[config.mk]
export PLATFORM = asap7
export DESIGN_NAME = instr_fetch_sequencer
export DESIGN_NICKNAME = d
export VERILOG_FILES = /design/src/rtl/instr_fetch_sequencer.sv
export SDC_FILE = /design/constraint.sdc
export NUM_CORES = 1
export LEC_CHECK = 0
export BUFFER_PORTS_ARGS = -buffer_cell BUFx2_ASAP7_75t_R
export CAP_MARGIN = 10
export CORE_ASPECT_RATIO = 0.75
export CORE_UTILIZATION = 57
export CORNER = BC
export CTS_CLUSTER_SIZE = 24
export DETAILED_ROUTE_END_ITERATION = 10
export PLACE_DENSITY_LB_ADDON = 0.08
export SYNTH_ARGS = -nofsm -noshare
export SYNTH_HDL_FRONTEND = slang
export SYNTH_SLANG_ARGS = --single-unit
[constraint.sdc]
# times in ps, capacitances in fF
create_clock -name clk_i -period 983 [get_ports clk_i]
set_input_delay 98.3 -clock clk_i [delete_from_list [all_inputs] [get_ports clk_i]]
set_output_delay 98.3 -clock clk_i [all_outputs]
set_load 2 [all_outputs]
[src/rtl/instr_fetch_sequencer.sv]
// Instruction fetch sequencer: fetches a 128-bit line from instruction memory after a fixed
// settle window, then issues its four words to decode over valid/ready, with branch redirect.
module instr_fetch_sequencer #(
    parameter int                ADDR_W      = 32,
    parameter logic [ADDR_W-1:0] RESET_PC    = '0,
    parameter int                WAIT_CYCLES = 7
) (
    input  logic              clk_i,
    input  logic              rst_i,
    input  logic              fetch_en_i,
    output logic [ADDR_W-1:0] mem_addr_o,
    input  logic [127:0]      mem_line_i,
    output logic [31:0]       instr_o,
    output logic [ADDR_W-1:0] instr_pc_o,
    output logic              instr_valid_o,
    input  logic              instr_ready_i,
    input  logic              redirect_valid_i,
    input  logic [ADDR_W-1:0] redirect_pc_i,
    output logic              fetching_o
);

    localparam int CNT_W = $clog2(WAIT_CYCLES + 1);

    localparam logic [1:0] ST_IDLE    = 2'd0;
    localparam logic [1:0] ST_FETCH   = 2'd1;
    localparam logic [1:0] ST_DELIVER = 2'd2;

    localparam logic [ADDR_W-1:0] WORD_MASK = ~(ADDR_W'(3));
    localparam logic [ADDR_W-5:0] LINE_ONE  = (ADDR_W-4)'(1);

    logic [1:0]        state_q,       state_d;
    logic [ADDR_W-1:0] pc_q,          pc_d;
    logic [CNT_W-1:0]  wait_cnt_q,    wait_cnt_d;
    logic [127:0]      buf_q,         buf_d;
    logic [1:0]        slot_q,        slot_d;
    logic [31:0]       instr_q,       instr_d;
    logic [ADDR_W-1:0] instr_pc_q,    instr_pc_d;
    logic              instr_valid_q, instr_valid_d;
    logic              fetching_q,    fetching_d;
    logic              transfer_s;

    function automatic logic [31:0] line_word(input logic [127:0] line, input logic [1:0] idx);
        logic [31:0] w;
        case (idx)
            2'd0:    w = line[31:0];
            2'd1:    w = line[63:32];
            2'd2:    w = line[95:64];
            2'd3:    w = line[127:96];
            default: w = 32'h0000_0000;
        endcase
        return w;
    endfunction

    assign transfer_s = instr_valid_q & instr_ready_i;

    // Next-state: redirect overrides everything; a same-edge transfer needs no extra work.
    always_comb begin
        state_d       = state_q;
        pc_d          = pc_q;
        wait_cnt_d    = wait_cnt_q;
        buf_d         = buf_q;
        slot_d        = slot_q;
        instr_d       = instr_q;
        instr_pc_d    = instr_pc_q;
        instr_valid_d = instr_valid_q;
        if (redirect_valid_i) begin
            pc_d          = redirect_pc_i & WORD_MASK;
            instr_valid_d = 1'b0;
            wait_cnt_d    = '0;
            state_d       = fetch_en_i ? ST_FETCH : ST_IDLE;
        end else begin
            case (state_q)
                ST_IDLE: begin
                    if (fetch_en_i) begin
                        state_d    = ST_FETCH;
                        wait_cnt_d = '0;
                    end else begin
                        state_d = ST_IDLE;
                    end
                end
                ST_FETCH: begin
                    if (wait_cnt_q == CNT_W'(WAIT_CYCLES - 1)) begin
                        buf_d         = mem_line_i;
                        slot_d        = pc_q[3:2];
                        instr_d       = line_word(mem_line_i, pc_q[3:2]);
                        instr_pc_d    = pc_q;
                        instr_valid_d = 1'b1;
                        state_d       = ST_DELIVER;
                    end else begin
                        wait_cnt_d = wait_cnt_q + CNT_W'(1);
                    end
                end
                ST_DELIVER: begin
                    if (!transfer_s) begin
                        state_d = ST_DELIVER;
                    end else if (slot_q != 2'd3) begin
                        slot_d     = slot_q + 2'd1;
                        instr_d    = line_word(buf_q, slot_q + 2'd1);
                        instr_pc_d = {pc_q[ADDR_W-1:4], slot_q + 2'd1, pc_q[1:0]};
                    end else begin
                        pc_d          = {pc_q[ADDR_W-1:4] + LINE_ONE, 4'b0000};
                        instr_valid_d = 1'b0;
                        wait_cnt_d    = '0;
                        state_d       = fetch_en_i ? ST_FETCH : ST_IDLE;
                    end
                end
                default: begin
                    state_d       = ST_IDLE;
                    instr_valid_d = 1'b0;
                end
            endcase
        end
        fetching_d = (state_d == ST_FETCH);
    end

    // State and output registers.
    always_ff @(posedge clk_i or posedge rst_i) begin
        if (rst_i) begin
            state_q       <= ST_IDLE;
            pc_q          <= RESET_PC & WORD_MASK;
            wait_cnt_q    <= '0;
            buf_q         <= 128'd0;
            slot_q        <= 2'd0;
            instr_q       <= 32'd0;
            instr_pc_q    <= '0;
            instr_valid_q <= 1'b0;
            fetching_q    <= 1'b0;
        end else begin
            state_q       <= state_d;
            pc_q          <= pc_d;
            wait_cnt_q    <= wait_cnt_d;
            buf_q         <= buf_d;
            slot_q        <= slot_d;
            instr_q       <= instr_d;
            instr_pc_q    <= instr_pc_d;
            instr_valid_q <= instr_valid_d;
            fetching_q    <= fetching_d;
        end
    end

    assign mem_addr_o    = {pc_q[ADDR_W-1:4], 4'b0000};
    assign instr_o       = instr_q;
    assign instr_pc_o    = instr_pc_q;
    assign instr_valid_o = instr_valid_q;
    assign fetching_o    = fetching_q;

endmodule

==> reports/results.ini <==
[outcome]
outcome = finished, violations left
violations = max-slew violations

[cells_and_area]
syn_to_final_growth_pct = 15.0
drive_gt1_share_pct = 36.0
fin_nets = 1912
fin_cells = 1876
post-route-util_pct = 66.7
diodes = 0

[timing]
layout_min_cycle_time_ps = 440
fin_setup_tns_ps = 0
skew_ps = 4.60
finalCritPeriodShare_pct = 44.8
hold_viol = 0
relSlewSlack_pct = -1.50
finalSetupViolCount = 0
rsz0062_at_grt = false
max_freq_ghz = 2.27
tightest_slew_ps = 325
maxSlewViolCount = 15
setup_slack_ps = 543

[pwr]
p_per_area_nw_per_um2 = 3340
vdd.ir_drop.worst_v = 0.00178
power.leakage_nw = 126

[placed_design]
placed_cells_incl_taps = 1834
gp_congestion = 0.573
numPortBuffers = 254
place_ws_ps = 506
dp_hpwl_um = 3000

[clock_tree]
root_buffer = BUFx4
cts_made_buffers = 25
cts_max_level = 1
ctsResizeCount = 0
path_clk_slew_ps = 12
cts_sinks = 214
clk_path_buf_depth = 3
cts_hold_buf = 0
cts_tree = done
post-cts-setup-buffer-count = 0
clkLatencyLatePin_ps = 72

[critical_path]
cp.required_ps = 885
cp_max_fo = 30
arrival_ps = 342
path_buf_inv = 3
max_stage_delay_ps = 87
worstPathCellList = BUFx3 -> INVx1 -> BUFx2
setup.worst_path.end_class = primary output
slowest_stage = INVx1
r2r_slack_ps = 607
cp_top_family = buffers and inverters
startpoint_type = flip-flop
crit_type = reg2out

[drt]
route.detailed.drc = 0
drt-wirelength-per-cell_um = 2.47
vias = 14500
detail_route.vias_per_cell = 7.74
routed_wl_um = 4630
drtIter0Drc = 307
first_pass_iters = 4
final_antenna_net_count = 0

[grt]
grt_usage_pct = 13.6
grt_pass1_wl_um = 6980
grt_overflow = 0
grt_max_degree = 114
grt_pass1_vias = 13000

[floorplan]
die_h_um = 17.6
initial_utilization_pct = 58.0
io_pins = 263
core_um2 = 320
die_w_um = 22.8
dieArea_um2 = 402
rows = 57

[yosys]
synthCells = 1379
synthArstFlopShare_pct = 100
avgSynthCellArea_um2 = 0.135
ys.flop_type = DFFASRHQNx1
synth_warnings = 1
ys_seq_elements = 214
synth_area_um2 = 186
synth_cell_types = 33
yosysSeqAreaShare_pct = 43.7

[worst_hold_path]
min_path_type = in2async

[flow_run]
cap_viol_max_count = 0

cell families after synthesis:
group | count (synthesis) | share of synthesized area [%]
AO/OA/AOI/OAI | 441 | 26.2
AND/OR/NAND/NOR | 387 | 18.6
buffers and inverters | 319 | 10.1
flip-flops | 214 | 43.7
XOR/XNOR | 16 | 1.41
other | 2 | 0.0471
flip-flops by register name (all words and copies together) (netlist names):
register,cells
instr_o,32
instr_pc_o,29
pc_q,30
instr_valid_o,1
buf_q,116
state_q,2
slot_q,1
wait_cnt_q,3
per-layer routing:
layer	GRT usage, %	wire (um)	up-vias	share of wire (%)
M6	0	0	0	0
M4	3.42	639	220	14
M3	26.4	2110	1224	45
M7	0	0	-	0
M5	3.65	238	0	5.1
M2	33.3	1650	7976	36
M1	-	-	5106	-
report_power, final:
part | internal (mW) | switching, mW
Clock | 0.151 | 0.118
Sequential | 0.283 | 0.0154
Combinational | 0.0714 | 0.0742
synthesized netlist by cell type (2+ instances only):
master / n / area share [%]
AOI21x1: 52 / 3.3
OAI21x1: 40 / 2.5
AND4x1: 4 / 0.22
OR2x2: 6 / 0.28
DFFASRHQNx1: 214 / 44
AO221x1: 11 / 0.86
INVx1: 177 / 4.2
AO22x1: 2 / 0.14
NOR2x1: 15 / 0.71
XNOR2x2: 13 / 1.1
OA21x2: 152 / 8.4
OR5x1: 6 / 0.38
AO222x2: 11 / 1.0
NAND2x1: 157 / 7.4
OR4x1: 8 / 0.44
AND3x1: 42 / 2.0
NOR3x1: 3 / 0.26
AO31x2: 7 / 0.88
OA211x2: 77 / 4.8
AND2x2: 58 / 2.7
AO21x1: 87 / 4.1
BUFx2: 122 / 4.8
XNOR2x1: 3 / 0.28
BUFx6f: 5 / 0.39
OR3x1: 84 / 4.0
BUFx3: 14 / 0.66
AND5x1: 3 / 0.19
metrics by stage:
stage	area, um^2	total power, mW	hold slack [ps]
floorplan	195	0.420	38.1
global placement	207	0.446	39.2
detailed placement	207	0.447	39.4
CTS	213	0.711	35.7
global route	213	0.731	32.9
finish	213	0.713	36.4
final timing paths:
| kind | from | to | cells past startpoint |
|---|---|---|---|
| setup / recovery | instr_pc_o[3] | instr_pc_o[3] | 3 |
| hold / removal | rst_i | instr_pc_o[12] | 2 |
| setup reg to reg | pc_q[2] | instr_o[2] | 5 |
| hold reg to reg | instr_pc_o[31] | instr_pc_o[31] | 1 |
| max in group asynchronous | rst_i | instr_o[16] | 3 |
| min in group clk_i | redirect_pc_i[16] | pc_q[16] | 2 |
worst register-to-register path, stage delays in order, from the launching register on:
cell and delay, ps:
DFFASRHQNx1 116, INVx1 117, OA211x2 80, OA21x2 18, AO21x1 18, OAI21x1 9
area by class of cell:
type                       instances  area [um^2]
clock inverter                     1       0.0875
tap                              114         3.32
fill                            1811          107
multi-input combinational        844         85.8
clock buffer                      41         5.99
inverter                         178         7.83
timing repair buffer             264         19.6
sequential                       214         81.1
tie                              220         9.62
layout by cell type (no fill, tap or decap), types with 2 or more instances in the layout:
cell           n
AO221x1       11
AOI21x1       52
AND5x1         3
OA21x2       152
AO22x1         2
XNOR2x1        3
TIELOx1        6
BUFx6f         3
OA211x2       77
OR5x1          6
BUFx4          3
INVx1        176
AO21x1        87
BUFx3          7
BUFx8         27
XNOR2x2       13
OR3x1         84
DFFASRHQNx1  214
NAND2x2        2
OAI21x1       40
AND3x1        42
TIEHIx1      214
BUFx2        264
AND4x1         4
OR2x2          6
NOR3x1         3
OR4x1          8
AO31x2         7
AND2x2        58
NOR2x1        15
NAND2x1      155
AO222x2       11
No activity file was read; power rests on OpenSTA's default activity.
